File: src/rtl/pattern_rotator_if.sv
`default_nettype none
// ============================================================================
// Module   : pattern_rotator_if
// Purpose  : Control, write-handshake and display bus of pattern_rotator.
//            master = command side (UART decoder), slave = the rotator.
// Signals  : run, dir, step_div, step_req   rotation control (master -> slave)
//            wr_valid, wr_addr, wr_data     slot write request (master -> slave)
//            wr_ready                       write can be accepted (slave -> master)
//            reg_out, pos, step_pulse       display bus and status (slave -> master)
// Revision : 1.0 - initial release
// ============================================================================
interface pattern_rotator_if #(
  parameter int WIDTH = 8,
  parameter int SIZE  = 16,
  parameter int DIV_W = 24
);
  localparam int AW = (SIZE > 1) ? $clog2(SIZE) : 1;

  logic                  run;
  logic                  dir;
  logic [DIV_W-1:0]      step_div;
  logic                  step_req;
  logic                  wr_valid;
  logic                  wr_ready;
  logic [AW-1:0]         wr_addr;
  logic [WIDTH-1:0]      wr_data;
  logic [WIDTH*SIZE-1:0] reg_out;
  logic [AW-1:0]         pos;
  logic                  step_pulse;

  modport master (
    output run, dir, step_div, step_req, wr_valid, wr_addr, wr_data,
    input  wr_ready, reg_out, pos, step_pulse
  );

  modport slave (
    input  run, dir, step_div, step_req, wr_valid, wr_addr, wr_data,
    output wr_ready, reg_out, pos, step_pulse
  );
endinterface
`default_nettype wire

File: src/rtl/pattern_rotator.sv
`default_nettype none
// ============================================================================
// Module   : pattern_rotator
// Purpose  : Circular rotator of SIZE slots x WIDTH bits. Rotates left/right
//            every step_div+1 cycles while running; accepts slot writes and
//            single-step requests while paused.
// Ports    : clk     clock
//            rst_n   asynchronous active-low reset
//            bounce  (PATTERN_ROTATOR_BOUNCE_EN only) ping-pong enable
//            bus     pattern_rotator_if.slave (control, write, display bus)
// Options  : `define PATTERN_ROTATOR_BOUNCE_EN adds the bounce input and an
//            internal direction flag that reverses every SIZE-1 steps.
// Revision : 1.0 - initial release
// ============================================================================
module pattern_rotator #(
  parameter int WIDTH = 8,
  parameter int SIZE  = 16,
  parameter int DIV_W = 24
) (
  input  wire logic clk,
  input  wire logic rst_n,
`ifdef PATTERN_ROTATOR_BOUNCE_EN
  input  wire logic bounce,
`endif
  pattern_rotator_if.slave bus
);

  localparam int AW = (SIZE > 1) ? $clog2(SIZE) : 1;
  localparam logic [AW-1:0] c_last = AW'(SIZE - 1);

  typedef enum logic [0:0] {
    ST_PAUSED  = 1'b0,
    ST_RUNNING = 1'b1
  } state_t;

  state_t           r_state;
  logic             r_run;        // run as seen by the controller, one cycle late
  logic [DIV_W-1:0] r_cnt;
  logic [WIDTH-1:0] r_slot [SIZE];
  logic [AW-1:0]    r_pos;
  logic             r_step_pulse;
  logic             r_wr_ready;

  logic             w_step;
  logic             w_dir;
  logic             w_wr_en;
  logic [AW-1:0]    w_pos_next;
  logic [WIDTH-1:0] w_rot  [SIZE];
  logic [WIDTH-1:0] w_next [SIZE];

`ifdef PATTERN_ROTATOR_BOUNCE_EN
  localparam logic [AW-1:0] c_turn = AW'(SIZE - 2);
  logic          r_bflag;
  logic [AW-1:0] r_bcnt;
  assign w_dir = bounce ? r_bflag : bus.dir;
`else
  assign w_dir = bus.dir;
`endif

  // Running steps on the prescaler; paused steps only on request. The >=
  // compare keeps a shrinking step_div from stranding the counter.
  assign w_step = (r_state == ST_RUNNING) ? (r_cnt >= bus.step_div) : bus.step_req;

  // Out-of-range addresses still complete the handshake but change nothing.
  assign w_wr_en = bus.wr_valid & r_wr_ready &
                   ({1'b0, bus.wr_addr} <= {1'b0, c_last});

  always_comb begin
    w_pos_next = r_pos;
    if (w_dir) w_pos_next = (r_pos == '0) ? c_last : (r_pos - AW'(1));
    else       w_pos_next = (r_pos == c_last) ? '0 : (r_pos + AW'(1));
  end

  always_comb begin
    for (int i = 0; i < SIZE; i++) begin
      if (w_dir) w_rot[i] = r_slot[(i + 1) % SIZE];
      else       w_rot[i] = r_slot[(i + SIZE - 1) % SIZE];
    end
  end

  // Rotation first, then the write lands on the rotated array.
  always_comb begin
    for (int i = 0; i < SIZE; i++) begin
      w_next[i] = w_step ? w_rot[i] : r_slot[i];
    end
    if (w_wr_en) w_next[bus.wr_addr] = bus.wr_data;
  end

  always_ff @(posedge clk or negedge rst_n) begin
    if (!rst_n) begin
      r_state      <= ST_PAUSED;
      r_run        <= 1'b0;
      r_cnt        <= '0;
      r_pos        <= '0;
      r_step_pulse <= 1'b0;
      r_wr_ready   <= 1'b0;
      for (int i = 0; i < SIZE; i++) r_slot[i] <= WIDTH'(i);
`ifdef PATTERN_ROTATOR_BOUNCE_EN
      r_bflag      <= 1'b0;
      r_bcnt       <= '0;
`endif
    end else begin
      r_run        <= bus.run;
      r_wr_ready   <= (r_state == ST_PAUSED);
      r_step_pulse <= w_step;
      for (int i = 0; i < SIZE; i++) r_slot[i] <= w_next[i];
      if (w_step) r_pos <= w_pos_next;

      case (r_state)
        ST_PAUSED: begin
          if (r_run) begin
            r_state <= ST_RUNNING;
            r_cnt   <= '0;
          end
        end
        ST_RUNNING: begin
          // A step due on the leaving edge still happens.
          if (w_step)     r_cnt <= '0;
          else if (r_run) r_cnt <= r_cnt + DIV_W'(1);
          if (!r_run) r_state <= ST_PAUSED;
        end
        default: r_state <= ST_PAUSED;
      endcase

`ifdef PATTERN_ROTATOR_BOUNCE_EN
      if (!bounce || (r_state == ST_PAUSED && r_run)) begin
        r_bflag <= bus.dir;
        r_bcnt  <= '0;
      end else if (w_step) begin
        if (r_bcnt == c_turn) begin
          r_bcnt  <= '0;
          r_bflag <= ~r_bflag;
        end else begin
          r_bcnt  <= r_bcnt + AW'(1);
        end
      end
`endif
    end
  end

  generate
    for (genvar gi = 0; gi < SIZE; gi++) begin : g_flat
      assign bus.reg_out[gi*WIDTH +: WIDTH] = r_slot[gi];
    end
  endgenerate

  assign bus.pos        = r_pos;
  assign bus.step_pulse = r_step_pulse;
  assign bus.wr_ready   = r_wr_ready;

endmodule
`default_nettype wire

File: src/flat_wrapper.sv
// flat-port wrapper written by rule: the top's interface ports become plain ports
module pattern_rotator_flat 
#(
  parameter int WIDTH = 8,
  parameter int SIZE  = 16,
  parameter int DIV_W = 24
)
  (clk, rst_n, bus_run, bus_dir, bus_step_div, bus_step_req, bus_wr_valid, bus_wr_addr, bus_wr_data, bus_wr_ready, bus_reg_out, bus_pos, bus_step_pulse);
  pattern_rotator_if #(.WIDTH(WIDTH), .SIZE(SIZE), .DIV_W(DIV_W)) bus_i ();
  input  wire logic clk;
  input  wire logic rst_n;
  input wire logic [$bits(bus_i.run)-1:0] bus_run;
  input wire logic [$bits(bus_i.dir)-1:0] bus_dir;
  input wire logic [$bits(bus_i.step_div)-1:0] bus_step_div;
  input wire logic [$bits(bus_i.step_req)-1:0] bus_step_req;
  input wire logic [$bits(bus_i.wr_valid)-1:0] bus_wr_valid;
  input wire logic [$bits(bus_i.wr_addr)-1:0] bus_wr_addr;
  input wire logic [$bits(bus_i.wr_data)-1:0] bus_wr_data;
  output wire logic [$bits(bus_i.wr_ready)-1:0] bus_wr_ready;
  output wire logic [$bits(bus_i.reg_out)-1:0] bus_reg_out;
  output wire logic [$bits(bus_i.pos)-1:0] bus_pos;
  output wire logic [$bits(bus_i.step_pulse)-1:0] bus_step_pulse;
  assign bus_i.run = bus_run;
  assign bus_i.dir = bus_dir;
  assign bus_i.step_div = bus_step_div;
  assign bus_i.step_req = bus_step_req;
  assign bus_i.wr_valid = bus_wr_valid;
  assign bus_i.wr_addr = bus_wr_addr;
  assign bus_i.wr_data = bus_wr_data;
  assign bus_wr_ready = bus_i.wr_ready;
  assign bus_reg_out = bus_i.reg_out;
  assign bus_pos = bus_i.pos;
  assign bus_step_pulse = bus_i.step_pulse;
  pattern_rotator #(.WIDTH(WIDTH), .SIZE(SIZE), .DIV_W(DIV_W)) u_core (.clk(clk), .rst_n(rst_n), .bus(bus_i));
endmodule
File: config.mk
export PLATFORM = ihp-sg13g2
export DESIGN_NAME = pattern_rotator_flat
export DESIGN_NICKNAME = d
export VERILOG_FILES = /design/src/rtl/pattern_rotator_if.sv /design/src/rtl/pattern_rotator.sv /design/src/flat_wrapper.sv
export SDC_FILE = /design/constraint.sdc
export NUM_CORES = 1
export LEC_CHECK = 0
export ABC_CLOCK_PERIOD_IN_PS = 2300
export BUFFER_PORTS_ARGS = -buffer_cell sg13g2_buf_1
export CORE_UTILIZATION = 35
export DETAILED_ROUTE_END_ITERATION = 8
export HOLD_SLACK_MARGIN = 0.15
export PLACE_DENSITY_LB_ADDON = 0.05
export SKIP_LAST_GASP = 1
export SLEW_MARGIN = 15
export SYNTH_ARGS = -nofsm -noshare
export SYNTH_HDL_FRONTEND = slang
export SYNTH_SLANG_ARGS = --single-unit
File: constraint.sdc
create_clock -name clk -period 2.3 [get_ports clk]
set_input_delay 0.345 -clock clk [delete_from_list [all_inputs] [get_ports clk]]
set_output_delay 0.345 -clock clk [all_outputs]
set_load 0.02 [all_outputs]
**Word-level counts from Yosys, hierarchy flattened**

Index checks and enable logic that the tools add are counted.

- Reduce and logical (&&, ||, !) cells: 3
- Multiplexer cells: 45
- Add/subtract/negate cells: 3
- Bitwise operators: 3
- Equality and inequality tests: 3
- Order comparisons: 3

Operators with widths:

| operator | number |
|---|---|
| $mux W8 | 33 |
| $bwmux W128 | 1 |
| $mux W128 | 1 |
| $mux W24 | 3 |
| $pmux W24 S2 | 1 |
| $demux W8 S4 | 1 |
| $add A24 B1 Y24 const B | 1 |
| $ge A24 B24 Y1 | 1 |
| $mux W4 | 3 |
| $ge A5 B5 Y1 const B | 1 |
| $lt A5 B1 Y1 const B | 1 |
| $not A4 Y5 | 1 |
| $add A4 B1 Y4 const B | 1 |
| $eq A4 B4 Y1 const B | 1 |
| $logic_not A4 Y1 | 1 |
| $sub A4 B1 Y4 const B | 1 |
| $ne A3 B3 Y1 const B | 1 |
| $mux W1 | 2 |
| $ne A2 B1 Y1 const B | 1 |
| $reduce_and A2 Y1 | 1 |
| $and A1 B1 Y1 | 1 |
| $logic_and A1 B1 Y1 | 1 |
| $not A1 Y1 | 1 |

- Input port bits: 42
- Logic and storage cells: 82
- Bits in registers: 160
- Output and inout port bits: 134

**Longest topological paths before layout**

Gate-level depths: netlist of run 1.

- Depth in word-level cells: 7
- Depth in mapped cells: 13
- Depth with buffers taken out: 8

**Worst setup path after synthesis of run 1**

No wires, ideal clock.

- Path kind: input port to flip-flop
- Start point: input port bus_step_div[0]
- End point: register u_core.r_slot (netlist bit u_core.bus.reg_out[56])
- Slack: 0.585 ns
- Required time: 2.178 ns
- Cell stages on the path: 11
- Setup time: 0.122 ns
- Data arrival time: 1.593 ns
- Cells stage by stage: nand2b_1 o21ai_1 a21o_1 a221oi_1 or4_1 buf_2 a221oi_1 buf_4 buf_8 mux2_1 mux2_1

- Longest elaborated chain between the ends: 5

RTL lines:

| what | line | text |
|---|---|---|
| from (decl) | flat_wrapper.sv:14 | `input wire logic [$bits(bus_i.step_div)-1:0] bus_step_div;` |
| $ge A24 B24 Y1 * | pattern_rotator.sv:62 | `assign w_step = (r_state == ST_RUNNING) ? (r_cnt >= bus.step_div) : bus.step_req;` |
| $mux W1 * | pattern_rotator.sv:62 |  |
| $mux W8 * | pattern_rotator.sv:84 | `w_next[i] = w_step ? w_rot[i] : r_slot[i];` |
| $bwmux W128 | pattern_rotator.sv:86 | `if (w_wr_en) w_next[bus.wr_addr] = bus.wr_data;` |
| $mux W128 * | pattern_rotator.sv:86 |  |
| to (decl) | pattern_rotator.sv:39 | `logic [WIDTH-1:0] r_slot [SIZE];` |

Mark *: on every way between the ends. The rest lies on a longest branch, timed or not.
A chain may end at the register's enable or synchronous reset.

**Final worst setup path of run 1**

- Start point: register u_core.r_cnt[10]
- End point: register u_core.r_slot (netlist bit u_core.bus.reg_out[92])

- Longest elaborated chain between the ends: 5

RTL lines:

| what | line | text |
|---|---|---|
| from (decl) | pattern_rotator.sv:38 | `logic [DIV_W-1:0] r_cnt;` |
| from (signal assigned) | pattern_rotator.sv:119 | `else if (r_run) r_cnt <= r_cnt + DIV_W'(1);` |
| $ge A24 B24 Y1 * | pattern_rotator.sv:62 |  |
| $mux W1 * | pattern_rotator.sv:62 |  |
| $mux W8 * | pattern_rotator.sv:84 |  |
| $bwmux W128 | pattern_rotator.sv:86 |  |
| $mux W128 * | pattern_rotator.sv:86 |  |

Marks and branches as above.

==> results of run 1 <==
==> critical path: stages (launching register included) <==
cell      delay, ns
dfrbpq_1       0.27
xor2_1         0.12
nor4_2         0.20
nand4_1        0.14
a221oi_1       0.15
or4_1          0.21
a21o_1         0.15
buf_8          0.10
buf_8          0.09
buf_8          0.07
buf_1          0.17
a221oi_1       0.12
mux2_1         0.13
==> worst paths after layout <==
kind,from,end,slack (ns),depth (start not counted)
setup / recovery,u_core.r_cnt[10],u_core.bus.reg_out[92],0.24,12
hold / removal,bus_wr_data[7],u_core.bus.reg_out[71],0.21,2
setup reg to reg,u_core.r_cnt[10],u_core.bus.reg_out[92],0.24,12
hold reg to reg,u_core.bus.pos[3],u_core.bus.pos[3],0.27,1
max in group asynchronous,rst_n,u_core.bus.reg_out[71],1.33,3
min in group asynchronous,rst_n,u_core.r_cnt[3],0.49,2
==> report_power, final <==
part	internal, mW	switching, mW
Clock	2.06	0.994
Sequential	4.71	0.576
Combinational	1.34	1.83
==> state kept, by name, indices dropped and copies added (netlist names) <==
| signal | cells |
|---|---|
| u_core.bus.reg_out | 128 |
| u_core.r_run | 1 |
| u_core.bus.step_pulse | 1 |
| u_core.r_cnt | 24 |
| u_core.bus.pos | 4 |
| u_core.r_state | 1 |
| u_core.bus.wr_ready | 1 |
==> metal layers <==
metal	global-route usage, %	vias to the layer above	routed length, um
Metal5	0	-	0
Metal1	-	5825	-
Metal3	16.3	213	28100
Metal4	0.0850	0	1490
Metal2	22.8	5488	30300
==> cell families (layout without fill, tap and decap cells) <==
family	Yosys count	after routing	synth area share [%]
compound gates	412	412	20.5
xor+xnor	9	9	0.601
buf+inv	291	579	11.3
flops	160	160	36.0
mux	213	213	17.8
simple gates	374	374	13.8
==> layout make-up <==
type | instances | share of cell area (%)
clock buffer | 49 | 6.09
multi-input combinational | 1008 | 46.4
sequential | 160 | 31.7
timing repair buffer | 388 | 12.7
inverter | 142 | 3.14
==> synthesized netlist by cell type (4+ instances only) <==
| master | count |
|---|---|
| buf_8 | 26 |
| a22oi_1 | 53 |
| xor2_1 | 5 |
| nand3_1 | 5 |
| nor2_1 | 214 |
| and4_1 | 4 |
| nand4_1 | 6 |
| o21ai_1 | 79 |
| dfrbpq_1 | 160 |
| mux2_1 | 213 |
| nand2_1 | 54 |
| buf_2 | 12 |
| a21o_1 | 30 |
| nor3_1 | 22 |
| and2_1 | 16 |
| inv_1 | 141 |
| a21oi_1 | 154 |
| buf_4 | 16 |
| xnor2_1 | 4 |
| a221oi_1 | 95 |
| nor2b_1 | 21 |
| nand2b_1 | 21 |
| buf_1 | 94 |
==> run metrics, run 1 <==
status=finished, violations left; violations in the final reports=max-fanout violations; die height=284 um; synthesized area per cell=14.9 sq um; first-pass GRT wire length=89,200 um; Clock Sinks=160; Crit Path Class=reg2reg; Synth warnings=1; CTS buffer count=49; GR Overflow Total=0; FF+latch area=7840 sq um; MaxCap Viol Count=0; register bit count reported by yosys=160; routability congestion estimate=0.519; footprint of the multi-input gates=11,500 sq um; Avg WL per Cell=34.3 um; Diodes inserted=0; tap cell count=0; dpl cells=1,697; WP data arrival=2.32 ns; DR vias=11,500; core area=61,100 sq um; clk slew on worst S/H paths=0.03 ns; placed cell areas=23,200 sq um; Fin Setup TNS=0 ns; Tightest Pin Transition=0.397 ns; # nets final=1,791; commonest non-fill, non-tap cell in the layout=buf_1; Post-Syn Instances=1,459; largest net degree at the start of global routing=17; post-route ant nets=0; Post-DP HPWL=47,500 um; worst min path class=in2reg; H-tree levels=5; Startpoint Class=register; starting density of the core=35.6%; Post-Layout Cell Count=1,747; post-synthesis sequential area ratio=36.0%; CTS max path bufs=3; final instance area=24,700 sq um; Hold Buf Count CTS=1; initial antenna violation count=0; Initial DRC Count=544; fin crit share=89.6%; GRT Total Usage=9.63%; top cell type's share of synthesized area=36.0%; Setup Skew=0.0109 ns; PostCTS Resize Cnt=0; static leakage=2400 nW; PnR worst setup slack=0.240 ns; Root Buffer Master=buf_8; Setup WS pre-CTS=0.0570 ns; FMAX=485 MHz; Synth Net Count=1,501; DRT Pass-1 Iters=5; die area=80,800 sq um; routed vias/inst=6.60; Boundary Pins=176; RSZ-0062 raised after global routing=false; Synth area leader=dfrbpq_1; Final Max Slew Viols=0; total routed wirelength=59,900 um; Die W=284 um; Power per Cell Area=466 nW/um^2; Netlist cell types=33; Residual DRC=0; crit path max fanout=8; Setup violations, final=0; vias in the first global route=11,800; Tmin final=2.06 ns; Most used DFF post-synth=dfrbpq_1; CTS tree=done; Post CTS Setup Buffer Count=0; Area Growth Syn to Fin=13.6%; hold_ws=0.205 ns; worst endpoint required time=2.56 ns; Synth area leaders=dfrbpq_1 36%, mux2_1 18%, nor2_1 7.1%; post-route core utilization=40.4%; Clock Latency Late Sink=0.39 ns; Final Hold Fails=0; Worst slew margin=84.2%; Tot Pwr=11.5 mW; port bufs=175; most frequent cells in the layout=350 x buf_1, 214 x nor2_1, 213 x mux2_1; # fillers=3,902; VDD IR max=10.5 mV; share of cells above drive strength 1=5.15%; Cell Area, Synth=21,700 sq um; max-fanout violation count=1; critical path endpoint category=register; FP Rows=65
Note: power is estimated with default switching activity, not from simulation.
==> run 2: changes to the inputs <==
--- a/config.mk
+++ b/config.mk
@@ -10,7 +10,7 @@
 export CORE_UTILIZATION = 35
 export DETAILED_ROUTE_END_ITERATION = 8
 export HOLD_SLACK_MARGIN = 0.15
-export PLACE_DENSITY_LB_ADDON = 0.05
+export PLACE_DENSITY_LB_ADDON = 0.08
 export SKIP_LAST_GASP = 1
 export SLEW_MARGIN = 15
 export SYNTH_ARGS = -nofsm -noshare
==> run metrics, run 2 (synthesized netlist as in run 1, its figures left out) <==
Worst slew margin=83.6% (-0.55 points); # nets final=1,794 (+0.17%); Root Buffer Master=buf_8; Worst Path Buf+Inv=3 (-1); CP startpoint=u_core.r_cnt[0]; placed cell areas=23,100 sq um (-0.16%); FF+latch area=7840 sq um (unchanged); routability congestion estimate=0.509 (-1.9%); commonest non-fill, non-tap cell in the layout=buf_1; GRT Total Usage=9.45% (-0.18 points); Startpoint Class=register; most frequent cells in the layout=356 x buf_1, 214 x nor2_1, 213 x mux2_1; max incr delay on CP=0.30 ns (+0.03 ns); GR Overflow Total=0 (unchanged); routed vias/inst=6.54 (-0.86%); Tmin final=1.99 ns (-0.0730 ns); Residual DRC=0 (unchanged); CTS tree=done; MaxCap Viol Count=0 (unchanged); status=finished, violations left; worst endpoint required time=2.55 ns (about the same); Setup Skew=0.0116 ns (+0.000720 ns); die height=284 um (unchanged); share of cells above drive strength 1=5.03% (-0.12 points); WP data arrival=2.23 ns (-0.09 ns); first-pass GRT wire length=87,700 um (-1.7%); crit path max fanout=8 (unchanged); Clock Sinks=160 (unchanged); Diodes inserted=0 (unchanged); PnR worst setup slack=0.313 ns (+0.0730 ns); cell family with the largest share of critical-path delay=compound AO/OA/AOI/OAI gates; DRT Pass-1 Iters=5 (unchanged); dpl cells=1,699 (+0.12%); FP Rows=65 (unchanged); Crit Path Class=reg2reg; Boundary Pins=176 (unchanged); DR vias=11,400 (-0.69%); Post CTS Setup Buffer Count=0 (unchanged); CTS buffer count=49 (unchanged); Avg WL per Cell=33.6 um (-2.1%); violations in the final reports=max-fanout violations; VDD IR max=7.87 mV (-25%); tap cell count=0 (unchanged); Clock Latency Late Sink=0.38 ns (about the same); Tot Pwr=11.5 mW (about the same); Initial DRC Count=630 (+16%); port bufs=175 (unchanged); critical path endpoint category=register; worst min path class=in2reg; Crit-path slowest cell=or4_1; initial antenna violation count=0 (unchanged); fin crit share=86.4% (-3.2 points); hold path start=bus_wr_data[5]; H-tree levels=5 (unchanged); Tightest Pin Transition=0.411 ns (+0.0138 ns); # fillers=3,925 (+0.59%); die area=80,800 sq um (unchanged); max reg flops=128 (unchanged); Final Max Slew Viols=0 (unchanged); Post-Layout Cell Count=1,750 (+0.17%); max-fanout violation count=1 (unchanged); starting density of the core=35.6% (unchanged); final instance area=24,700 sq um (about the same); clk slew on worst S/H paths=0.03 ns (about the same); R2R Path Start=u_core.r_cnt[0]; FMAX=503 MHz (+3.7%); footprint of the multi-input gates=11,500 sq um (+0.11%); Power per Cell Area=466 nW/um^2 (about the same); largest net degree at the start of global routing=17 (unchanged); core area=61,100 sq um (unchanged); critical path cell sequence=nand2b_1, o21ai_1, a21o_1, a221oi_1, or4_1, a21oi_2, buf_8, buf_1, buf_1, a22oi_1, a22oi_1; vias in the first global route=11,600 (-1.6%); RSZ-0062 raised after global routing=false; CTS max path bufs=3 (unchanged); Setup WS pre-CTS=0.0400 ns (-0.0171 ns); Fin Setup TNS=0 ns (unchanged); post-route ant nets=0 (unchanged); total routed wirelength=58,800 um (-1.9%); Final Hold Fails=0 (unchanged); Post-DP HPWL=46,300 um (-2.6%); Die W=284 um (unchanged); Setup violations, final=0 (unchanged); static leakage=2390 nW (-0.32%); Area Growth Syn to Fin=13.6% (about the same)
[run 2: what timing repair did]
action,CTS,global route
endpoints found under the hold margin,2,0
gates resized for setup,0,2
setup endpoints to repair,0,47
hold buffers,2,0
[run 2: worst reg2reg max path, delay by kind of cell, from the launching register on]
family,cells,stage delay (ns)
compound gates,6,0.69
simple gates,2,0.42
buf+inv,3,0.52
flops,1,0.22
[run 2: path summary, 6_finish.rpt]
kind	to	slack, ns	cells past startpoint
max in group asynchronous	u_core.bus.reg_out[80]	1.28	4
hold / removal	u_core.bus.reg_out[101]	0.22	2
hold reg to reg	u_core.r_state	0.25	0
min in group asynchronous	u_core.r_cnt[11]	0.51	2
setup / recovery	u_core.bus.reg_out[16]	0.31	11
setup reg to reg	u_core.bus.reg_out[16]	0.31	11
[run 2: through the flow]
step,utilization [%],hold WS [ns]
floorplan,-,0.191
global placement,37.9,0.244
detailed placement,37.9,0.243
CTS,40.4,0.177
global route,40.4,0.195
finish,40.4,0.219
[run 2: area by class of cell]
cell class | count | area share (%)
Clock buffer | 49 | 6.09
Timing Repair Buffer | 391 | 12.6
Sequential cell | 160 | 31.7
Multi-Input combinational cell | 1008 | 46.4
Inverter | 142 | 3.14
[run 2: power by group]
| group | switching, mW | internal [mW] |
|---|---|---|
| Combinational | 1.82 | 1.34 |
| Sequential | 0.587 | 4.71 |
| Clock | 0.999 | 2.06 |
[run 2: metal layers]
metal	global-route usage, %	wire [um]	part of all wire [%]
Metal3	15.6	27000	46
Metal2	22.8	30500	52
Metal5	0	0	0
Metal4	0.133	1300	2.2
